$ cat src/rtl/wb_repne_cmps_sequencer.sv
// wb_repne_cmps_sequencer: writeback sequencing of the CMPS uop pair, REPNE replay/terminate and sticky HALT
module wb_repne_cmps_sequencer #(
  parameter int CNT_W  = 32,
  parameter int ITER_W = 16
) (
  input  logic              CLK,
  input  logic              RST,
  input  logic              WB_V,
  input  logic              CS_IS_CMPS_FIRST_UOP_ALL,
  input  logic              CS_IS_CMPS_SECOND_UOP_ALL,
  input  logic              WB_d2_repne_wb,
  input  logic              CS_IS_HALT_WB,
  input  logic [31:0]       current_flags,
  input  logic [CNT_W-1:0]  WB_RESULT_C,
  output logic              cmps_ptr_en,
  output logic              repne_pending,
  output logic              repne_replay,
  output logic              repne_terminate,
  output logic              cmps_done,
  output logic              wb_halt_all,
  output logic              protocol_error,
  output logic [ITER_W-1:0] iter_count
);
  typedef enum logic [1:0] {IDLE, FIRST, REPLAY, HALTED} state_t;
  state_t r_state;
  logic w_first, w_second, w_halt, w_term;
  assign w_first     = WB_V & CS_IS_CMPS_FIRST_UOP_ALL;
  assign w_second    = WB_V & CS_IS_CMPS_SECOND_UOP_ALL;
  assign w_halt      = WB_V & CS_IS_HALT_WB;
  assign w_term      = current_flags[6] | (WB_RESULT_C == '0);
  assign cmps_ptr_en = w_first & ~CS_IS_HALT_WB & (r_state != HALTED);
  always_ff @(posedge CLK) begin
    if (RST) begin
      r_state         <= IDLE;
      repne_pending   <= 1'b0;
      repne_replay    <= 1'b0;
      repne_terminate <= 1'b0;
      cmps_done       <= 1'b0;
      wb_halt_all     <= 1'b0;
      protocol_error  <= 1'b0;
      iter_count      <= '0;
    end else begin
      repne_replay    <= 1'b0;
      repne_terminate <= 1'b0;
      cmps_done       <= 1'b0;
      if (r_state != HALTED) begin
        if (w_halt) begin
          r_state     <= HALTED;
          wb_halt_all <= 1'b1;
        end else if (w_first) begin
          r_state       <= FIRST;
          repne_pending <= 1'b1;
          if (r_state == FIRST) protocol_error <= 1'b1;
        end else if (w_second) begin
          if (r_state != FIRST) begin
            r_state        <= IDLE;
            protocol_error <= 1'b1;
          end else if (!WB_d2_repne_wb) begin
            r_state       <= IDLE;
            cmps_done     <= 1'b1;
            repne_pending <= 1'b0;
          end else if (w_term) begin
            r_state         <= IDLE;
            repne_terminate <= 1'b1;
            repne_pending   <= 1'b0;
            iter_count      <= '0;
          end else begin
            r_state      <= REPLAY;
            repne_replay <= 1'b1;
            iter_count   <= (&iter_count) ? iter_count : iter_count + 1'b1;
          end
        end else if (r_state == REPLAY) begin
          r_state <= IDLE;
        end
      end
    end
  end
endmodule

$ cat config.mk
export PLATFORM = asap7
export DESIGN_NAME = wb_repne_cmps_sequencer
export DESIGN_NICKNAME = d
export VERILOG_FILES = /design/src/rtl/wb_repne_cmps_sequencer.sv
export SDC_FILE = /design/constraint.sdc
export NUM_CORES = 1
export LEC_CHECK = 0
export BUFFER_PORTS_ARGS = -buffer_cell BUFx2_ASAP7_75t_R
export CAP_MARGIN = 10
export CORE_ASPECT_RATIO = 0.9
export CORE_MARGIN = 1
export CORE_UTILIZATION = 47
export CORNER = BC
export CTS_BUF_LIST = BUFx4_ASAP7_75t_R
export DETAILED_ROUTE_END_ITERATION = 10
export PLACE_DENSITY = 0.84
export RECOVER_POWER = 100
export SYNTH_ARGS = -nofsm -noshare
export SYNTH_HDL_FRONTEND = slang
export SYNTH_SLANG_ARGS = --single-unit
export TNS_END_PERCENT = 30
$ cat constraint.sdc
# times in ps, capacitances in fF
create_clock -name CLK -period 320 [get_ports CLK]
set_clock_uncertainty 15 [all_clocks]
set_input_delay 0 -clock CLK [delete_from_list [all_inputs] [get_ports CLK]]
set_output_delay 0 -clock CLK [all_outputs]
set_load 10 [all_outputs]
=== Yosys cells after proc, flatten, opt, wreduce, memory -nomap -nowiden ===
Cells that the tools add are included.

* $add $sub $neg: 1
* Eq/ne operators: 8
* Bitwise logic cells: 13
* Reductions and logical operators: 12
* Muxes and demuxes: 21

{| class="wikitable"
|+ Operators with widths
! kind !! count
|-
| $logic_not 32->1 || 1
|-
| $mux 16 || 2
|-
| $add 16x1->16 const B || 1
|-
| $reduce_and 16->1 || 1
|-
| $mux 2 || 7
|-
| $mux 1 || 12
|-
| $reduce_and 5->1 || 2
|-
| $not 1->1 || 7
|-
| $reduce_and 7->1 || 1
|-
| $reduce_or 7->1 || 1
|-
| $ne 2x2->1 const B || 3
|-
| $reduce_or 6->1 || 1
|-
| $and 1x1->1 || 5
|-
| $ne 2x1->1 const B || 2
|-
| $reduce_and 2->1 || 2
|-
| $reduce_bool 2->1 || 2
|-
| $reduce_bool 4->1 || 1
|-
| $ne 3x1->1 const B || 1
|-
| $eq 2x1->1 const B || 1
|-
| $eq 2x2->1 const B || 1
|-
| $or 1x1->1 || 1
|}

* Register bits after elaboration: 24
* Input port bits: 71

=== Logic depth before layout (Yosys ltp) ===
Gate-level depths: netlist of the first run.

* Depth after elaboration: 8
* Depth in mapped cells: 7
* Depth with buffers taken out: 6

=== Worst setup path before layout of the first run ===
OpenSTA, ideal clock, no wires.

* Path kind: flip-flop to flip-flop
* Start point: register iter_count[0]
* End point: register iter_count[8]
* Slack: 74.6 ps
* Cell stages (with the launch flop): 7
* Arrival time: 215.1 ps
* Clock period less this slack: 245.4 ps
* Library setup time: 15.3 ps
* Required time: 289.7 ps
* Buffers on the path: 0
* Cell sequence: DFFHQNx1 OR5x2 OR4x1 OR3x1 OAI21x1 AND2x2 AO221x1

* Longest elaborated chain between the ends: 3

{| class="wikitable"
|+ Ends and longest elaborated chain
! element !! line !! RTL
|-
| start, declared || 22 || <nowiki>output logic [ITER_W-1:0] iter_count</nowiki>
|-
| start signal, assigned || 70 || <nowiki>iter_count <= (&iter_count) ? iter_count : iter_count + 1'b1;</nowiki>
|-
| $add 16x1->16 or $reduce_and 16->1 (tied branches) || 70 ||
|-
| $mux 16 or $ne 2x2->1 (tied branches) || -- ||
|-
| $mux 16 or $reduce_and 7->1 (tied branches) || -- ||
|}

Parallel ways exist; a longest one is shown, timed or not. The select of a mux whose other input is x is not followed.
A chain may end at the register's enable or synchronous reset.

=== Worst setup path in the final report of the first run ===
* Start point: register iter_count[0]
* End point: register iter_count[14]

The elaborated chain is that of the path after synthesis.

==> flow_summary.json, run 1 <==
{
  "synth.yosys.seq_area_share_pct": 34.0,
  "syn_area_per_cell_sq_um": 0.120,
  "synth_seq_cells": 24,
  "io_buffers": 62,
  "cts_resized": 0,
  "worst_pin_slew_ps": 86.4,
  "rows": 22,
  "crit_family": "simple AND/OR/NAND/NOR gates",
  "design.core.area_sq_um": 41.1,
  "critical_path_required_ps": 345,
  "route.detailed.drc": 0,
  "dr.pass1.iters": 2,
  "clk_pin_slew_ps": 19,
  "die_area_sq_um": 74.3,
  "p_leak_uw": 0.0171,
  "cp-start-kind": "register",
  "grt_pass1_vias": 1897,
  "gr-total-overflow": 0,
  "rrSetupSlack_ps": 55,
  "vias": 1991,
  "hp-class": "in2reg",
  "arrival_ps": 290,
  "antenna_cells": 0,
  "groute.usage.overall_pct": 8.40,
  "syn-num-nets": 243,
  "via_per_inst": 6.53,
  "cts_htree_levels": 1,
  "dpl_worst_slack_ps": 58.9,
  "syn_inst": 172,
  "routedWlPerCell_microns": 1.68,
  "cts_tree": "done",
  "rsz0062_at_grt": "no",
  "cp_slowest_cell": "DFFHQNx1",
  "cts_made_buffers": 3,
  "hold_viol": 0,
  "gp_congestion": 0.500,
  "yosys_warnings": 1,
  "dp_hpwl_microns": 361,
  "die_w_microns": 8.97,
  "maxCapViolCount": 0,
  "ir_drop_uv": 2960,
  "timing.fmax_mhz": 3770,
  "worst-path-buf-inv": 1,
  "final.setup.tns_ps": 0,
  "postLayoutSetupSlackWorst_ps": 54.6,
  "fin_crit_ps": 265,
  "fin_cells": 305,
  "root_buffer": "BUFx4",
  "end_kind": "register",
  "ant_nets": 0,
  "finalNetCount": 333,
  "fillCellCount": 211,
  "initial_core_util_pct": 50.1,
  "min_from": "CS_IS_HALT_WB",
  "routed_wl_microns": 511,
  "path_class": "reg2reg",
  "setup_viol": 0,
  "clk_latency_ps": 40,
  "cp-startpoint": "iter_count[0]",
  "cts_max_path_buffers": 2,
  "cp_cell_sequence": "OR5x2, OR4x1, OR3x1, OA21x2, AND2x2, AO32x1, BUFx2",
  "syn_to_final_growth_pct": 37.5,
  "status": "complete, no violations",
  "critPathMaxFanout": 11,
  "grt_max_degree": 19,
  "slew_viol_final": 0,
  "grt_pass1_wl_microns": 810,
  "drive_above_1_share_pct": 48.7,
  "io_pins": 94,
  "p_per_area_mw_per_mm2": 7570,
  "cts_num_sinks": 24,
  "regToRegStartpoint": "iter_count[0]",
  "dp.cells": 274,
  "cp_slowest_stage_delay_ps": 54,
  "syn_area_sq_um": 20.6,
  "maxSlewHeadroom_pct": 73.0,
  "synth_cell_types": 27,
  "fp.dieH_microns": 8.28,
  "drt_iter0_drc": 40,
  "period_share_pct": 82.9
}
layout by cell type (no fill, tap or decap), types with 6 or more instances in the layout:
cell / instances
AND3x1: 9
BUFx2: 89
OR4x1: 13
NOR2x1: 16
INVx1: 32
OA21x2: 7
OA211x2: 6
OR3x1: 7
AO221x1: 8
DFFHQNx1: 24
AND2x2: 12
report_power, final:
part           switching, uW  internal, uW
registers               1.19           114
clock network           35.4          23.7
logic                   19.3          20.5
metal layers:
| layer | track usage [%] | vias up | wire length, microns |
|---|---|---|---|
| M4 | 3.99 | 26 | 82 |
| M5 | 2.36 | 0 | 20 |
| M3 | 16.9 | 163 | 230 |
| M2 | 17.6 | 1007 | 178 |
| M1 | - | 795 | - |
| M6 | 0 | 0 | 0 |
| M7 | 0 | - | 0 |
path summary, 6_finish.rpt:
check                        end  depth (start not counted)
setup / recovery  iter_count[14]                          7
hold / removal    protocol_error                          6
setup reg to reg  iter_count[14]                          7
hold reg to reg    iter_count[6]                          1
registers in the layout (all words and copies together), names as in the netlist:
register and cells:
r_state 2, repne_terminate 1, iter_count 16, wb_halt_all 1, repne_pending 1, repne_replay 1
protocol_error 1, cmps_done 1
tightest hold or removal path, cell delays in order:
cell,delay (ps)
BUFx2,10
BUFx2,13
INVx1,5
AND2x2,15
AO21x1,14
AND2x2,13
final cells by class:
cell class | instances | area, sq um | share of cell area (%)
tap | 44 | 1.28 | 4.54
multi-input combinational | 112 | 11.8 | 41.5
timing repair buffer | 89 | 6.49 | 22.9
clock inverter | 1 | 0.0583 | 0.206
inverter | 32 | 1.40 | 4.95
clock buffer | 3 | 0.306 | 1.08
sequential | 24 | 7.00 | 24.7
cell usage after synthesis:
library cell / count / area [sq um]
BUFx6f: 1 / 0.146
AO32x1: 3 / 0.350
AOI22x1: 1 / 0.146
DFFHQNx1: 24 / 7.00
AND4x1: 2 / 0.204
OA31x2: 1 / 0.219
NOR3x1: 3 / 0.481
AND5x1: 2 / 0.233
NOR2x1: 16 / 1.40
AND2x2: 11 / 0.962
OR3x1: 7 / 0.612
INVx1: 32 / 1.40
AO21x1: 5 / 0.437
OR2x2: 3 / 0.262
OR5x2: 1 / 0.131
OAI21x1: 4 / 0.467
AO221x1: 8 / 1.17
AND3x1: 9 / 0.787
OA21x2: 7 / 0.714
OA211x2: 6 / 0.700
AO22x1: 3 / 0.394
AND2x4: 1 / 0.146
NAND2x1: 1 / 0.0875
AND4x2: 4 / 0.467
OR4x1: 13 / 1.33
BUFx2: 3 / 0.219
AOI21x1: 1 / 0.117
stage by stage:
step | utilization [%] | instance area (sq um) | hold slack [ps] | power (uW)
after CTS | 69.0 | 28.3 | 1.24 | 214
final | 68.9 | 28.3 | 2.26 | 214
after detailed placement | 63.4 | 26.0 | 2.74 | 153
after global routing | 68.9 | 28.3 | 3.45 | 218
after global placement | 63.4 | 26.0 | 3.02 | 153
after floorplan | - | 20.6 | -11.3 | 139
kinds of logic after synthesis:
kind of cell	after synthesis	synth area share, %
and+or+nand+nor	73	34.5
AOI/OAI and AO/OA	39	22.9
DFF	24	34.0
buffers and inverters	36	8.58
repair_timing:
action | in CTS | in global routing
hold buffers | 27 | 0
hold endpoints to repair | 14 | 0
setup buffers | 0 | 0
Power figures use the tool's default switching activity.
==> inputs of run 2 (changes only) <==
==> constraint.sdc (replaced) <==
# times in ps, capacitances in fF
create_clock -name CLK -period 270 [get_ports CLK]
set_clock_uncertainty 15 [all_clocks]
set_input_delay 0 -clock CLK [delete_from_list [all_inputs] [get_ports CLK]]
set_output_delay 0 -clock CLK [all_outputs]
set_load 10 [all_outputs]
==> run 2 against run 1 <==
Effect of this change: final cell count is 0.66% higher; count of clock-buffer cells in the layout stayed put; highest routed layer unchanged; non-clock buffer count is 3 higher; setup slack worse by 33 ps; global-route usage is 0.47 points higher; wire length is 2.0% higher; design area is 0.62% higher; total power is 17% higher; largest power group unchanged.
==> flow_summary.json, run 2 (synthesized netlist as in run 1, its figures left out) <==
{
  "clk_latency_ps": 40,
  "antenna_cells": 0,
  "fp.dieH_microns": 8.28,
  "reg_top3": "iter_count: 16 flops, r_state: 2 flops",
  "setup_viol": 0,
  "vias": 2034,
  "rows": 22,
  "via_per_inst": 6.63,
  "rsz0062_at_grt": "no",
  "final_common_cell": "BUFx2",
  "fin_util_pct": 69.3,
  "seqPwrFrac_pct": 54.6,
  "end_kind": "register",
  "io_pins": 94,
  "p_int_uw": 187,
  "finalNetCount": 336,
  "cts_max_path_buffers": 2,
  "grt_pass1_vias": 1936,
  "clockPowerShare_pct": 26.4,
  "cp-start-kind": "register",
  "hold_viol": 0,
  "timing.fmax_mhz": 4030,
  "fin_crit_ps": 248,
  "cts_made_buffers": 3,
  "multi_input_area_sq_um": 11.8,
  "hp-class": "in2reg",
  "cts_tree": "done",
  "pwr-share-comb_pct": 19.0,
  "gr-total-overflow": 0,
  "die_w_microns": 8.97,
  "sw_frac_of_total_pct": 25.4,
  "ant_nets": 0,
  "dp_hpwl_microns": 360,
  "hold_depth": 6,
  "drive_above_1_share_pct": 49.0,
  "dr.pass1.iters": 3,
  "wl_m4_microns": 76,
  "syn_to_final_growth_pct": 38.3,
  "design.core.area_sq_um": 41.1,
  "hold_slack_ps": 4.20,
  "dr_wl_m3_microns": 239,
  "maxCapViolCount": 0,
  "rrSetupSlack_ps": 22,
  "cts_num_sinks": 24,
  "grt_pass1_wl_microns": 849,
  "groute.usage.overall_pct": 8.88,
  "cts_setup_buffers": 0,
  "cts_htree_levels": 1,
  "root_buffer": "BUFx4",
  "arrival_ps": 272,
  "worst_pin_slew_ps": 85.8,
  "rr_worst_depth": 7,
  "routed_wl_microns": 521,
  "die_area_sq_um": 74.3,
  "path_class": "reg2reg",
  "slew_viol_final": 0,
  "largest_reg_flops": 16,
  "postLayoutSetupSlackWorst_ps": 22.0,
  "critical_path_required_ps": 294,
  "clk_pin_slew_ps": 18,
  "top_register": "iter_count",
  "p_per_area_mw_per_mm2": 8800,
  "critPathMaxFanout": 11,
  "dpl_worst_slack_ps": 22.1,
  "drt_iter0_drc": 72,
  "m2_length_microns": 185,
  "seq_area_sq_um": 7.00,
  "route.detailed.drc": 0,
  "io_buffers": 62,
  "gp_congestion": 0.502,
  "status": "complete, no violations",
  "most-common-layout-cells": "91 x BUFx2, 32 x INVx1, 24 x DFFHQNx1",
  "p_switching_uw": 63.7,
  "maxSlewHeadroom_pct": 73.2,
  "final.setup.tns_ps": 0,
  "routedWlPerCell_microns": 1.70,
  "fillCellCount": 219,
  "ir_drop_uv": 3270,
  "grt_max_degree": 19,
  "p_leak_uw": 0.0174,
  "initial_core_util_pct": 50.1,
  "period_share_pct": 91.9
}
run 2: cell types whose count changed in the layout (fill, tap and decap cells not counted):
cell,delta
BUFx2,+2
BUFx3,+1
INVx2,-1
run 2: worst max-delay path, cell delays in order, from the launching register on:
cell and delay, ps:
DFFHQNx1 46, OR5x2 43, OR4x1 31, OR3x1 26
OA21x2 30, AND2x2 22, AO22x1 19, BUFx2 13
run 2: power groups by stage:
stage | clock network, uW | registers [uW] | logic, uW
after detailed placement | 0 | 142 | 39.6
after global placement | 0 | 142 | 39.3
after floorplan | 0 | 142 | 23.1
after global routing | 70.3 | 137 | 49.1
after CTS | 66.1 | 137 | 46.5
final | 66.1 | 137 | 47.5
run 2: worst paths after layout:
path / start / end
max: iter_count[4] / iter_count[0]
min: current_flags[6] / iter_count[6]
max reg2reg: iter_count[4] / iter_count[0]
min reg2reg: iter_count[6] / iter_count[6]
run 2: timing repair:
action / CTS / global route
resized for setup: 0 / 0
hold buffers: 27 / 0
setup endpoints to repair: 0 / 0
hold endpoints to repair: 14 / 0
run 2: area by class of cell:
cell class / count / area share (%)
flip-flops and latches: 24 / 24.6
multi-input cells: 112 / 41.3
well taps: 44 / 4.51
clock buffers: 3 / 1.08
repair buffers: 92 / 23.6
inverters: 32 / 4.92
run 2: routing by layer:
metal	track usage (%)	vias up	share of wire, %
M7	0	-	0
M6	0	0	0
M5	2.65	0	3.6
M4	3.36	30	15
M3	17.8	172	46
M2	19.3	1032	36
M1	-	800	-
run 2: metrics by stage:
step	power (uW)	instances	cell area [sq um]
final	250	307	28.5
after global routing	256	307	28.5
after CTS	249	307	28.5
after detailed placement	181	277	26.3
after global placement	181	277	26.3
after floorplan	165	172	20.6
==> inputs of run 3 (changes only) <==
--- a/config.mk
+++ b/config.mk
@@ -5,9 +5,9 @@
 export SDC_FILE = /design/constraint.sdc
 export NUM_CORES = 1
 export LEC_CHECK = 0
-export BUFFER_PORTS_ARGS = -buffer_cell BUFx2_ASAP7_75t_R
+export BUFFER_PORTS_ARGS = -buffer_cell BUFx4_ASAP7_75t_R
 export CAP_MARGIN = 10
-export CORE_ASPECT_RATIO = 0.9
+export CORE_ASPECT_RATIO = 0.8
 export CORE_MARGIN = 1
 export CORE_UTILIZATION = 47
 export CORNER = BC
@@ -15,6 +15,7 @@
 export DETAILED_ROUTE_END_ITERATION = 10
 export PLACE_DENSITY = 0.84
 export RECOVER_POWER = 100
+export SLEW_MARGIN = 25
 export SYNTH_ARGS = -nofsm -noshare
 export SYNTH_HDL_FRONTEND = slang
 export SYNTH_SLANG_ARGS = --single-unit
==> run 3 against run 2 <==
Effect of this change: utilization up 0.85 points; clock power rose by 9.7%; first-iteration DRC count shrank 32%; maximum frequency rose by 0.22%; critical path depth stayed put; critical path type unchanged; design area up 2.7%; wire length shrank 3.3%; global-route usage shrank 0.45 points; sequential power is essentially flat; flip-flop and latch count unchanged; highest routed layer unchanged.
==> flow_summary.json, run 3 (synthesized netlist as in run 1, its figures left out) <==
{
  "p_per_area_mw_per_mm2": 9000,
  "period_share_pct": 91.7,
  "postCtsHoldBufs": 20,
  "regToRegStartpoint": "iter_count[4]",
  "final.setup.tns_ps": 0,
  "critPathCapture": "iter_count[0]",
  "io_buffers": 62,
  "rrSetupSlack_ps": 22,
  "top_register": "iter_count",
  "route.detailed.drc": 0,
  "critical_path_required_ps": 296,
  "gr-total-overflow": 0,
  "worst_pin_slew_ps": 79.5,
  "grt_pass1_vias": 1764,
  "grt_pass1_wl_microns": 795,
  "syn_to_final_growth_pct": 42.0,
  "ir_drop_uv": 4260,
  "timing.fmax_mhz": 4040,
  "most-common-layout-cells": "43 x BUFx2, 42 x BUFx4, 32 x INVx1",
  "ant_nets": 0,
  "via_per_inst": 6.61,
  "die_w_microns": 9.40,
  "slew_viol_final": 0,
  "cts_resized": 0,
  "postLayoutSetupSlackWorst_ps": 22.5,
  "largest_reg_flops": 16,
  "io_pins": 94,
  "cp-start-kind": "register",
  "clk_latency_ps": 40,
  "arrival_ps": 273,
  "drive_above_1_share_pct": 48.1,
  "cts_setup_buffers": 0,
  "die_area_sq_um": 74.4,
  "rsz0062_at_grt": "no",
  "cts_tree": "done",
  "root_buffer": "BUFx4",
  "routedWlPerCell_microns": 1.68,
  "status": "complete, no violations",
  "clk_pin_slew_ps": 20,
  "critPathMaxFanout": 11,
  "cts_made_buffers": 3,
  "initial_core_util_pct": 49.4,
  "cp-startpoint": "iter_count[4]",
  "cts_max_path_buffers": 2,
  "antenna_cells": 0,
  "maxSlewHeadroom_pct": 75.2,
  "dpl_worst_slack_ps": 22.6,
  "rows": 21,
  "fin_cells": 300,
  "end_kind": "register",
  "fp.dieH_microns": 7.92,
  "fin_crit_ps": 248,
  "vias": 1984,
  "final_common_cell": "BUFx2",
  "dp_hpwl_microns": 380,
  "cts_htree_levels": 1,
  "setup_viol": 0,
  "drt_iter0_drc": 49,
  "hold_viol": 0,
  "r2r_end": "iter_count[0]",
  "hp-class": "in2reg",
  "p_leak_uw": 0.0185,
  "path_class": "reg2reg",
  "design.core.area_sq_um": 41.6,
  "rr_worst_depth": 7,
  "dr.pass1.iters": 4,
  "grt_max_degree": 17,
  "gp_congestion": 0.496,
  "dp.cells": 276,
  "maxCapViolCount": 0,
  "groute.usage.overall_pct": 8.43,
  "finalNetCount": 330,
  "cts_num_sinks": 24,
  "reg_top3": "iter_count: 16 flops, r_state: 2 flops",
  "routed_wl_microns": 504
}
run 3: worst min path at each step:
| stage | startpoint | to | slack (ps) | cells after the start |
|---|---|---|---|---|
| CTS | WB_V | protocol_error | 0.4 | 5 |
| detailed placement | WB_d2_repne_wb | cmps_done | 8 | 3 |
| finish | CS_IS_CMPS_FIRST_UOP_ALL | protocol_error | 0.9 | 5 |
| global placement | WB_d2_repne_wb | cmps_done | 7 | 3 |
| global route | WB_V | wb_halt_all | 2 | 4 |
| floorplan | WB_d2_repne_wb | cmps_done | -11 | 2 |
run 3: worst max-delay path, cell delays in order (launching register included):
cell and delay (ps):
DFFHQNx1 47, OR5x2 42, OR4x1 31, OR3x1 26, OA21x2 29, AND2x2 23
AO22x1 19, BUFx2 13
run 3: through the flow:
| stage | power, uW | hold slack [ps] | instance area (sq um) | utilization (%) |
|---|---|---|---|---|
| 4_1_cts | 263 | 0.363 | 29.9 | 71.9 |
| 3_3_place_gp | 190 | 7.09 | 28.1 | 67.5 |
| 5_1_grt | 268 | 1.55 | 29.2 | 70.2 |
| 6_report | 263 | 0.861 | 29.2 | 70.2 |
| 2_1_floorplan | 165 | -11.3 | 20.6 | - |
| 3_5_place_dp | 190 | 7.56 | 28.1 | 67.5 |
run 3: report_power, final:
part / switching (uW) / internal [uW] / total [uW] / leakage [uW]
registers: 1.31 / 135 / 136 / 0.00395
clock network: 43.6 / 28.9 / 72.5 / 0.000277
logic: 22.6 / 31.3 / 53.8 / 0.0143
run 3: area by class of cell:
cell class	count	area, sq um
Clock buffer	3	0.306
Clock inverter	1	0.0729
Fill cell	215	12.4
Inverter	32	1.40
Multi-Input combinational cell	112	11.8
Sequential cell	24	7.00
Tap cell	42	1.22
Timing Repair Buffer	86	7.46
run 3: routing by layer:
metal,global-route usage [%],wire [microns]
M2,19.2,186
M3,15.5,212
M4,3.87,81
M5,2.73,24
M6,0,0
M7,0,0
